$ cat config.mk
export PLATFORM = asap7
export DESIGN_NAME = reg_bank_cmp
export DESIGN_NICKNAME = d
export VERILOG_FILES = /design/src/rtl/reg_bank_cmp_pkg.sv /design/src/rtl/cmp_mag_nb.sv /design/src/rtl/reg_bank_cmp.sv
export SDC_FILE = /design/constraint.sdc
export NUM_CORES = 1
export LEC_CHECK = 0
export ABC_AREA = 1
export BUFFER_PORTS_ARGS = -buffer_cell BUFx4_ASAP7_75t_R
export CAP_MARGIN = 0
export CORE_UTILIZATION = 45
export CORNER = WC
export DETAILED_ROUTE_END_ITERATION = 16
export PLACE_DENSITY = 0.69
export SYNTH_ARGS = -nofsm -noshare
export SYNTH_HDL_FRONTEND = slang
export SYNTH_HIERARCHICAL = 1
export SYNTH_MINIMUM_KEEP_SIZE = 0
export SYNTH_SLANG_ARGS = --single-unit
export TNS_END_PERCENT = 100
$ cat constraint.sdc
# times in ps, capacitances in fF
create_clock -name clk -period 970 [get_ports clk]
set_input_delay 48.5 -clock clk [delete_from_list [all_inputs] [get_ports clk]]
set_output_delay 48.5 -clock clk [all_outputs]
set_load 1 [all_outputs]
$ cat src/rtl/reg_bank_cmp_pkg.sv
// Shared state encoding for the register-bank compare/scan controller.
package reg_bank_cmp_pkg;

    typedef enum logic [1:0] {
        ST_IDLE = 2'd0,
        ST_CMP  = 2'd1,
        ST_SCAN = 2'd2,
        ST_DONE = 2'd3
    } state_t;

endpackage

$ cat src/rtl/cmp_mag_nb.sv
// Combinational magnitude comparator, a relative to b.
// Signed ordering when REG_BANK_CMP_SIGNED_EN is defined, unsigned otherwise.
module cmp_mag_nb #(
    parameter int WIDTH = 4
) (
    input  logic [WIDTH-1:0] a,
    input  logic [WIDTH-1:0] b,
    output logic             lt,
    output logic             eq,
    output logic             gt
);

`ifdef REG_BANK_CMP_SIGNED_EN
    assign lt = ($signed(a) < $signed(b));
`else
    assign lt = (a < b);
`endif
    assign eq = (a == b);
    assign gt = ~lt & ~eq;

endmodule

$ cat src/rtl/reg_bank_cmp.sv
// Register bank with a pairwise compare and a linear minimum scan.
// Ordering is signed when REG_BANK_CMP_SIGNED_EN is defined (see cmp_mag_nb).
//
// state | meaning
// IDLE  | waiting for cmp_go / scan_go
// CMP   | two cycles: capture operands, then register lt/eq/gt
// SCAN  | walk r[1..DEPTH-1] keeping the strict running minimum
// DONE  | results valid for one cycle, back to IDLE
module reg_bank_cmp
    import reg_bank_cmp_pkg::*;
#(
    parameter int  WIDTH = 4,
    parameter int  DEPTH = 4,
    localparam int AW    = $clog2(DEPTH)
) (
    input  logic             clk,
    input  logic             clr,
    input  logic [DEPTH-1:0] ld,
    input  logic [WIDTH-1:0] din,
    input  logic [AW-1:0]    sel_a,
    input  logic [AW-1:0]    sel_b,
    input  logic             cmp_go,
    input  logic             scan_go,
    output logic             busy,
    output logic             valid,
    output logic             lt,
    output logic             eq,
    output logic             gt,
    output logic [AW-1:0]    min_idx,
    output logic [WIDTH-1:0] min_val
);

    state_t state_q, state_d;

    logic [WIDTH-1:0] r [DEPTH];
    logic [AW-1:0]    sel_a_q, sel_b_q;
    logic             cmp_ph_q;
    logic [WIDTH-1:0] opa_q, opb_q;
    logic [AW-1:0]    idx_q, run_idx_q;
    logic [WIDTH-1:0] run_min_q;
    logic [WIDTH-1:0] cur_val;
    logic             c_lt, c_eq, c_gt;
    logic             s_lt, s_eq, s_gt;
    logic             s_take;
    logic             scan_last;

    assign cur_val   = r[idx_q];
    assign s_take    = s_lt & ~(s_eq | s_gt);
    assign scan_last = (idx_q == AW'(DEPTH - 1));

    cmp_mag_nb #(.WIDTH(WIDTH)) u_cmp_ab (
        .a  (opa_q),
        .b  (opb_q),
        .lt (c_lt),
        .eq (c_eq),
        .gt (c_gt)
    );

    cmp_mag_nb #(.WIDTH(WIDTH)) u_cmp_scan (
        .a  (cur_val),
        .b  (run_min_q),
        .lt (s_lt),
        .eq (s_eq),
        .gt (s_gt)
    );

    always_ff @(posedge clk) begin
        if (clr) state_q <= ST_IDLE;
        else     state_q <= state_d;
    end

    always_comb begin
        state_d = state_q;
        busy    = (state_q != ST_IDLE);
        valid   = (state_q == ST_DONE);
        case (state_q)
            ST_IDLE: begin
                if (cmp_go)       state_d = ST_CMP;
                else if (scan_go) state_d = ST_SCAN;
            end
            ST_CMP:  if (cmp_ph_q)  state_d = ST_DONE;
            ST_SCAN: if (scan_last) state_d = ST_DONE;
            ST_DONE: state_d = ST_IDLE;
            default: state_d = ST_IDLE;
        endcase
    end

    always_ff @(posedge clk) begin
        if (clr) begin
            for (int i = 0; i < DEPTH; i++) r[i] <= '0;
            sel_a_q   <= '0;
            sel_b_q   <= '0;
            cmp_ph_q  <= 1'b0;
            opa_q     <= '0;
            opb_q     <= '0;
            idx_q     <= '0;
            run_idx_q <= '0;
            run_min_q <= '0;
            lt        <= 1'b0;
            eq        <= 1'b0;
            gt        <= 1'b0;
            min_idx   <= '0;
            min_val   <= '0;
        end else begin
            for (int i = 0; i < DEPTH; i++) begin
                if (ld[i]) r[i] <= din;
            end
            case (state_q)
                ST_IDLE: begin
                    if (cmp_go) begin
                        sel_a_q  <= sel_a;
                        sel_b_q  <= sel_b;
                        cmp_ph_q <= 1'b0;
                    end else if (scan_go) begin
                        run_min_q <= r[0];
                        run_idx_q <= '0;
                        idx_q     <= AW'(1);
                    end
                end
                ST_CMP: begin
                    // Operands are captured first so the comparator sees stable values.
                    if (!cmp_ph_q) begin
                        opa_q    <= r[sel_a_q];
                        opb_q    <= r[sel_b_q];
                        cmp_ph_q <= 1'b1;
                    end else begin
                        lt <= c_lt;
                        eq <= c_eq;
                        gt <= c_gt;
                    end
                end
                ST_SCAN: begin
                    if (s_take) begin
                        run_min_q <= cur_val;
                        run_idx_q <= idx_q;
                    end
                    idx_q <= idx_q + AW'(1);
                    if (scan_last) begin
                        min_idx <= s_take ? idx_q   : run_idx_q;
                        min_val <= s_take ? cur_val : run_min_q;
                    end
                end
                default: ;
            endcase
        end
    end

endmodule
Word-level counts from Yosys, hierarchy flattened:

Memory sizes are Yosys's and may differ from the RTL's. A register that Yosys moved wholly into a read port is not among the register bits.
Cells that the tools add are included.

* register bits after elaboration: 24
* bits in writable memories: 16
* bits of input ports: 16
* output and inout bits: 11
* logic and storage cells: 91
* memories kept: 1

* add/sub/neg operators: 1
* order comparisons: 2
* equality and inequality tests: 12
* mux-type cells: 38
* bitwise logic cells: 14
* reduce and logical (&&, ||, !) cells: 11

Memories
* r: depth 4, bits a word 4, rd ports 4, clocked after memory_dff 3, wr ports 4, line reg_bank_cmp.sv:35 `logic [WIDTH-1:0] r [DEPTH];`

Operator list (number)
* two-way mux 4 bit: 7
* two-way mux 2 bit: 11
* two-way mux 1 bit: 15
* inequality test 2 bit, second input constant: 5
* AND reduction 2 bit: 5
* equality test 4 bit: 2
* less-than comparator 4 bit: 2
* one-hot mux 2 bit (2 select lines): 2
* one-hot mux 2 bit (4 select lines): 1
* one-hot mux 4 bit (2 select lines): 1
* equality test 2 bit, second input constant: 3
* NOT 1 bit: 6
* AND reduction 3 bit: 2
* nonzero test 2 bit: 3
* bitwise OR 1 bit: 5
* bitwise AND 1 bit: 3
* inequality test 3 bit, second input constant: 1
* adder 2 x 1 -> 2 bit, second input constant: 1
* equality test 2 x 1 -> 1 bit, second input constant: 1
* zero test 2 bit: 1
* one-hot mux 1 bit (2 select lines): 1

Logic depth before layout (Yosys ltp):

Gate-level depths: netlist (run 1).

* depth in word-level cells: 8
* mapped depth: 16
* depth with buffers taken out: 15

By module:

Netlist (run 1), hierarchy kept.

By module, submodules not included
* reg_bank_cmp: instances 1, cells each 330, area an instance 40.226 µm², sequential area each 14.580 µm²
* cmp_mag_nb: instances 2, cells each 22, area an instance 2.143 µm², sequential area each 0.000 µm²

Least setup slack after synthesis (run 1):

No wires, ideal clock.

* path kind: reg2reg
* start point: reg (tool-made name)
* end point: reg run_min_q[0]
* setup time: 30.0 ps
* arrival time: 546.0 ps
* required time: 940.0 ps
* slack: 394.0 ps
* cell stages (with the launch flop): 17
* path buffers: 2
* clock period less this slack: 576.0 ps
* cell sequence: DFFHQNx1 > BUFx3 > INVx2 > AOI21x1 > NAND2x1 > NAND2x1 > XOR2x1 > NOR2x1 > INVx1 > NOR2x2 > NOR2x2 > INVx1 > NAND3x1 > BUFx2 > AND2x2 > OAI21x1 > AOI21x1

RTL lines
* to (signal assigned): line reg_bank_cmp.sv:115 `run_min_q <= r[0];`
* to (signal assigned): line reg_bank_cmp.sv:134 `run_min_q <= cur_val;`
* to (decl): line reg_bank_cmp.sv:40 `logic [WIDTH-1:0] run_min_q;`

==> results of run 1 <==
==> routing by layer <==
layer	part of all wire (%)	up-vias	track usage (%)
M7	0	-	0
M6	0	0	0
M5	3.3	2	2.00
M4	5.7	29	1.81
M3	49	109	13.6
M2	42	1565	16.0
M1	-	1237	-
==> power breakdown <==
| group | internal [mW] | switching [mW] | leakage (nW) |
|---|---|---|---|
| Clock | 0.00609 | 0.0151 | 7.66 |
| Sequential | 0.0640 | 0.0115 | 135 |
| Combinational | 0.0463 | 0.0662 | 428 |
==> final timing paths <==
kind,startpoint,endpoint
setup / recovery,flip-flop,min_idx[0]$_SDFFE_PP0P_
hold reg to reg,min_idx[1]$_SDFFE_PP0P_,min_idx[1]$_SDFFE_PP0P_
setup reg to reg,flip-flop,min_idx[0]$_SDFFE_PP0P_
hold / removal,ld[1],r[1][2]$_SDFFCE_PN0P_
==> flip-flops by register name, summed over array words and instances (netlist names), 2 cells and up, named ones only <==
name       cells
opb_q          4
r             16
opa_q          4
state_q        2
run_idx_q      2
min_val        4
sel_b_q        2
run_min_q      4
idx_q          2
sel_a_q        2
min_idx        2
==> cell families after synthesis <==
logic type                after synthesis  share of synthesized area (%)
AOI/OAI and AO/OA                     132                           31.9
and+or+nand+nor                       100                           22.0
buffers and inverters                  88                           11.8
DFF                                    50                           32.8
xor gates and xnor gates                4                           1.57
==> worst max-delay path, stage by stage, from the launching register on <==
cell and delay (ps):
DFFHQNx1 151, INVx2 67, AOI21x1 32, NAND2x1 29
NAND2x1 45, XOR2x1 43, NOR2x1 25, INVx1 25
NOR2x2 25, NOR2x2 15, INVx1 15, NAND3x1 83
INVx1 57, OA21x2 46, OA21x2 35
==> final cells by class <==
class,count,share of cell area (%)
tap,72,4.36
sequential,50,30.2
multi-input combinational,236,51.2
clock buffer,7,1.06
inverter,69,6.84
clock inverter,1,0.151
timing repair buffer,30,6.11
==> timing repair <==
| action | 4_1_cts | 5_1_grt |
|---|---|---|
| setup endpoints to repair | 0 | 0 |
| resized for setup | 0 | 0 |
| hold buffers | 4 | 0 |
| hold endpoints to repair | 16 | 0 |
==> through the flow <==
step / std cells / utilization, % / worst slack, ps / hold slack (ps)
floorplan: 374 / - / 394 / 60.0
global placement: 453 / 49.3 / 299 / 86.1
detailed placement: 453 / 49.3 / 284 / 87.4
CTS: 465 / 50.2 / 278 / 6.59
global route: 465 / 50.2 / 245 / 2.03
finish: 465 / 50.2 / 280 / 9.26
==> placed cells by master, fill, tap and decap left out, drive strengths merged <==
cell type  instances
OA21              12
BUF               37
OA211              7
NAND2             31
AO21              47
OR3                6
OR4                3
OR2                1
NOR2              37
XOR2               4
AND3               1
AOI22              2
AO22              16
AOI211             1
OAI21             17
AOI21             30
NAND3              3
DFFHQN            50
AND2              18
INV               70
==> out/qor_table.md, run 1 <==
| Item | Value |
|:---|:---|
| Count of endpoints failing hold in the final timing report | 0 |
| Detailed placement HPWL | 589 um |
| Net count reported at finish | 408 |
| Post-CTS Setup Bufs | 0 |
| Final wirelength | 748 um |
| CTS H-tree lvls | 2 |
| Remaining Overflow, GRT | 0 |
| FF+latch count, synth | 50 |
| Arrival time at the worst endpoint | 783 ps |
| Antenna-violating nets left | 0 |
| Result of the run | finished, final reports clean |
| Overall global routing resource usage | 6.84% |
| Bufs on Longest Clock Path | 2 |
| Diode count | 0 |
| Largest fanout on the critical path | 12 |
| DR DRC count | 0 |
| Count of maximum capacitance violations | 0 |
| Area post-placement | 47.3 um2 |
| Crit path kind | reg -> reg |
| Accumulated negative setup slack | 0 ps |
| Leak | 570 nW |
| Design area | 48.2 um2 |
| Main synth FF type | DFFHQNx1 |
| P per Cell Area | 4350 nW/um2 |
| Maximum VDD drop | 0.00161 V |
| Total number of placement rows | 36 |
| DIE AREA | 143 um2 |
| Final setup viols | 0 |
| FILL cells | 510 |
| Highest attainable clock frequency | 1.45 GHz |
| Tightest slew margin relative to the limit | 46.3% |
| IO Pins | 27 |
| Final number of max-transition violations | 0 |
| Worst-case clock skew | 10.3 ps |
| Clock latency on the worst-skew pair | 88 ps |
| Via total after detailed routing | 2942 |
| Worst min-delay path category | in -> reg |
| Layout area overhead | 8.29% |
| Total number of clock tree sinks | 50 |
| Actual transition at the worst max-transition pin | 172 ps |
| Clock edge transition at the registers on the reported setup and hold paths | 66 ps |
| Net count of the mapped netlist | 390 |
| Cts bufs inserted | 5 |
| Vertical die dimension | 11.9 um |
| Initial cell density of the core | 46.3% |
| CTS tree | done |
| Wire length of the first global-routing pass | 1250 um |
| Storage element area | 14.6 um2 |
| Reg2reg setup slack | 280 ps |
| Synthesized instance count | 374 |
| Post-synth top area cell | DFFHQNx1 |
| Number of buffer cells added on primary ports | 26 |
| Routed M4 length | 43 um |
| Detail Route M3 WL | 366 um |
| Worst Reg-to-Reg Cells | 14 |
| Iteration count of the initial detailed-routing pass | 2 |
| Synth async-reset ratio | 0% |
| Sequential element share of the synthesized area | 32.8% |
| Nature of the critical path startpoint | flip-flop |
| Synthesis warning total | 34 |
| Standard cell core area | 96.1 um2 |
| Die boundary width | 11.9 um |
| Detailed-route wire length per cell | 1.61 um |
| Hold Path Depth | 3 |
| RSZ-0062 raised after global routing | false |
| Combined area of all synthesized cells | 44.5 um2 |
| Via count of the first global-routing pass | 2777 |
| Routability Congestion | 0.531 |
| Multi-input gate area | 24.7 um2 |
| Mean instance size in the synthesized netlist | 0.119 um2 |
| Root Buffer | BUFx2 |
| Library cell with the highest instance count after synthesis | INVx1 |
| Number of vias per cell | 6.33 |
| Violation count after the first detailed-route iteration | 34 |
| Total design power | 0.210 mW |
| Critical path required time | 1062 ps |
| Worst Setup End Kind | flip-flop |
| Number of distinct standard cells referenced by the synthesized netlist | 32 |
| Final clock period utilization by the worst path | 71.1% |
| Fraction of layout instances using a drive strength above 1 | 24.2% |
| M2 WL | 313 um |
| Largest net degree at the start of global routing | 27 |
| Most numerous cell types in the synthesized netlist | 63 x INVx1, 50 x DFFHQNx1, 47 x AO21x1 |
| Final worst path period need | 690 ps |
| Yosys top cell area share | 32.8% |
| Cell types with the largest area share after synthesis | DFFHQNx1 33%, AO21x1 9.2%, AOI21x1 7.9%, INVx1 6.2%, NAND2x1 5.5% |
Power figures use the tool's default switching activity.
==> run 2, diff against run 1 <==
--- a/config.mk
+++ b/config.mk
@@ -11,7 +11,7 @@
 export CORE_UTILIZATION = 45
 export CORNER = WC
 export DETAILED_ROUTE_END_ITERATION = 16
-export PLACE_DENSITY = 0.69
+export PLACE_DENSITY = 0.71
 export SYNTH_ARGS = -nofsm -noshare
 export SYNTH_HDL_FRONTEND = slang
 export SYNTH_HIERARCHICAL = 1
==> constraint.sdc (replaced) <==
# times in ps, capacitances in fF
create_clock -name clk -period 615 [get_ports clk]
set_input_delay 30.75 -clock clk [delete_from_list [all_inputs] [get_ports clk]]
set_output_delay 30.75 -clock clk [all_outputs]
set_load 1 [all_outputs]
==> run 2 against run 1 <==
Flip-flop and latch count is the same. Hold slack lost 0.053 ps. Die area is the same. Clock skew grew 1.5 ps. Setup slack lost 250 ps. Maximum frequency grew 17%. Via count grew 0.85%. Global-route usage grew 0.067 points.
==> out/qor_table.md, run 2 (synthesized netlist as in run 1, its figures left out) <==
| Item | Value | vs previous |
|:---|:---|:---|
| Die boundary width | 11.9 um | unchanged |
| Design area | 49.9 um2 | +3.6% |
| Worst Setup End Kind | flip-flop |  |
| Cells traversed along the worst timing path | BUFx3 > NAND2x1 > NAND2x1 > NAND2x1 > XOR2x1 > NOR2x1 > AOI21x1 > NOR2x2 > INVx1 > NAND3x2 > BUFx2 > AOI21x1 > OAI21x1 > AOI21x1 |  |
| RSZ-0062 raised after global routing | false |  |
| Count of endpoints failing hold in the final timing report | 0 | unchanged |
| Worst slack on hold paths | 9.21 ps | -0.0526 ps |
| Largest net degree at the start of global routing | 27 | unchanged |
| Fraction of layout instances using a drive strength above 1 | 28.1% | +3.9 points |
| Total number of placement rows | 36 | unchanged |
| Result of the run | finished, final reports clean |  |
| Leak | 596 nW | +4.5% |
| Count of maximum capacitance violations | 0 | unchanged |
| Standard cell core area | 96.1 um2 | unchanged |
| Crit path kind | reg -> reg |  |
| # placed instances | 460 | +1.5% |
| Critical path required time | 682 ps | -380 ps |
| Worst-case clock skew | 11.8 ps | +1.52 ps |
| FILL cells | 507 | -0.59% |
| Clock latency on the worst-skew pair | 91 ps | +3 ps |
| Wire length of the first global-routing pass | 1270 um | +1.7% |
| Antenna-violating nets left | 0 | unchanged |
| P per Cell Area | 6850 nW/um2 | +57% |
| Nature of the critical path startpoint | flip-flop |  |
| Largest fanout on the critical path | 11 | -1 |
| Overall global routing resource usage | 6.91% | +0.067 points |
| Violation count after the first detailed-route iteration | 49 | +44% |
| Maximum cell stage delay along the critical path | 102 ps | -49 ps |
| Top library cells by usage in the layout, fill and taps aside | 63 x INVx1, 50 x DFFHQNx1, 47 x AO21x1, 30 x AOI21x1, 28 x NAND2x1 |  |
| Actual transition at the worst max-transition pin | 169 ps | -2.89 ps |
| Arrival time at the worst endpoint | 655 ps | -127 ps |
| CTS H-tree lvls | 2 | unchanged |
| Detailed placement HPWL | 585 um | -0.65% |
| Bufs on Longest Clock Path | 2 | unchanged |
| Final number of max-transition violations | 0 | unchanged |
| Post-CTS Setup Bufs | 0 | unchanged |
| DIE AREA | 143 um2 | unchanged |
| Clock edge transition at the registers on the reported setup and hold paths | 77 ps | +11 ps |
| Critical path's top delay family | simple AND/OR/NAND/NOR gates |  |
| Remaining Overflow, GRT | 0 | unchanged |
| Setup ws final | 26.6 ps | -253 ps |
| CTS tree | done |  |
| Max FFs per register | 16 | unchanged |
| Maximum VDD drop | 0.00212 V | +32% |
| Net count reported at finish | 428 | +4.9% |
| Number of buffer cells added on primary ports | 26 | unchanged |
| Detailed-route wire length per cell | 1.54 um | -4.0% |
| Placement-stage worst setup slack | 15.3 ps | -269 ps |
| Startpoint of the worst hold path | cmp_go |  |
| Area post-placement | 47.9 um2 | +1.1% |
| Via total after detailed routing | 2967 | +0.85% |
| Tightest slew margin relative to the limit | 47.2% | +0.90 points |
| Final worst path period need | 588 ps | -102 ps |
| Routability Congestion | 0.514 | -3.3% |
| Top register by number of flip-flops | r |  |
| Final clock period utilization by the worst path | 95.7% | +25 points |
| Via count of the first global-routing pass | 2811 | +1.2% |
| Accumulated negative setup slack | 0 ps | unchanged |
| Final wirelength | 749 um | +0.13% |
| Worst path buffer plus inverter count | 3 | -1 |
| DR DRC count | 0 | unchanged |
| Layout area overhead | 12.2% |  |
| Cts bufs inserted | 5 | unchanged |
| Most common cell after layout, fill and taps aside | INVx1 |  |
| Vertical die dimension | 11.9 um | unchanged |
| Final setup viols | 0 | unchanged |
| Initial cell density of the core | 46.3% | unchanged |
| Highest-delay cell along the critical path | DFFHQNx1 |  |
| Worst min-delay path category | in -> reg |  |
| Highest attainable clock frequency | 1.70 GHz | +17% |
| Post-Layout Cell Count | 485 | +4.3% |
| IO Pins | 27 | unchanged |
| Number of vias per cell | 6.12 | -3.3% |
| Total number of clock tree sinks | 50 | unchanged |
| Iteration count of the initial detailed-routing pass | 4 | +2 |
| Root Buffer | BUFx2 |  |
| Diode count | 0 | unchanged |
## run 2: worst min-delay path: cells and delay by family
family | cells | cell delay [ps]
AOI/OAI and AO/OA | 1 | 30
buffers and inverters | 1 | 30
and+or+nand+nor | 2 | 43
## run 2: power by group
part | internal, mW | leakage [nW] | switching, mW
Clock | 0.0121 | 10.3 | 0.0252
Sequential | 0.101 | 135 | 0.0152
Combinational | 0.0770 | 451 | 0.111
Total | 0.190 | 596 | 0.151
## run 2: final timing paths
| kind | to | slack (ps) | cells after the start |
|---|---|---|---|
| hold / removal | cmp_ph_q$_SDFFE_PP0P_ | 9 | 4 |
| setup / recovery | min_val[2]$_SDFFE_PP0P_ | 27 | 14 |
| hold reg to reg | min_idx[1]$_SDFFE_PP0P_ | 86 | 1 |
| setup reg to reg | min_val[2]$_SDFFE_PP0P_ | 27 | 14 |
## run 2: layout make-up
cell class                 count  area, um2  share of cell area, %
sequential                    50       14.6                   29.2
tap                           72       2.10                   4.20
inverter                      69       3.30                   6.60
timing repair buffer          50       4.43                   8.88
multi-input combinational    236       24.8                   49.7
clock inverter                 1      0.102                  0.204
clock buffer                   7      0.598                   1.20
## run 2: timing repair
action,CTS,global route
gates resized for setup,0,2
hold endpoints to repair,23,12
setup endpoints to repair,0,11
hold buffers,13,4
## run 2: stage by stage
| step | utilization [%] | power (mW) |
|---|---|---|
| global route | 52.0 | 0.357 |
| global placement | 49.8 | 0.301 |
| finish | 52.0 | 0.342 |
| floorplan | - | 0.293 |
| CTS | 51.5 | 0.339 |
| detailed placement | 49.8 | 0.303 |
## run 2: routing by layer
| layer | track usage (%) | up-vias | share of wire [%] | routed length [um] |
|---|---|---|---|---|
| M1 | - | 1276 | - | - |
| M2 | 15.8 | 1576 | 42 | 311 |
| M3 | 14.2 | 92 | 50 | 377 |
| M4 | 1.93 | 23 | 5.7 | 43 |
| M5 | 1.58 | 0 | 2.1 | 16 |
| M6 | 0 | 0 | 0 | 0 |
| M7 | 0 | - | 0 | 0 |
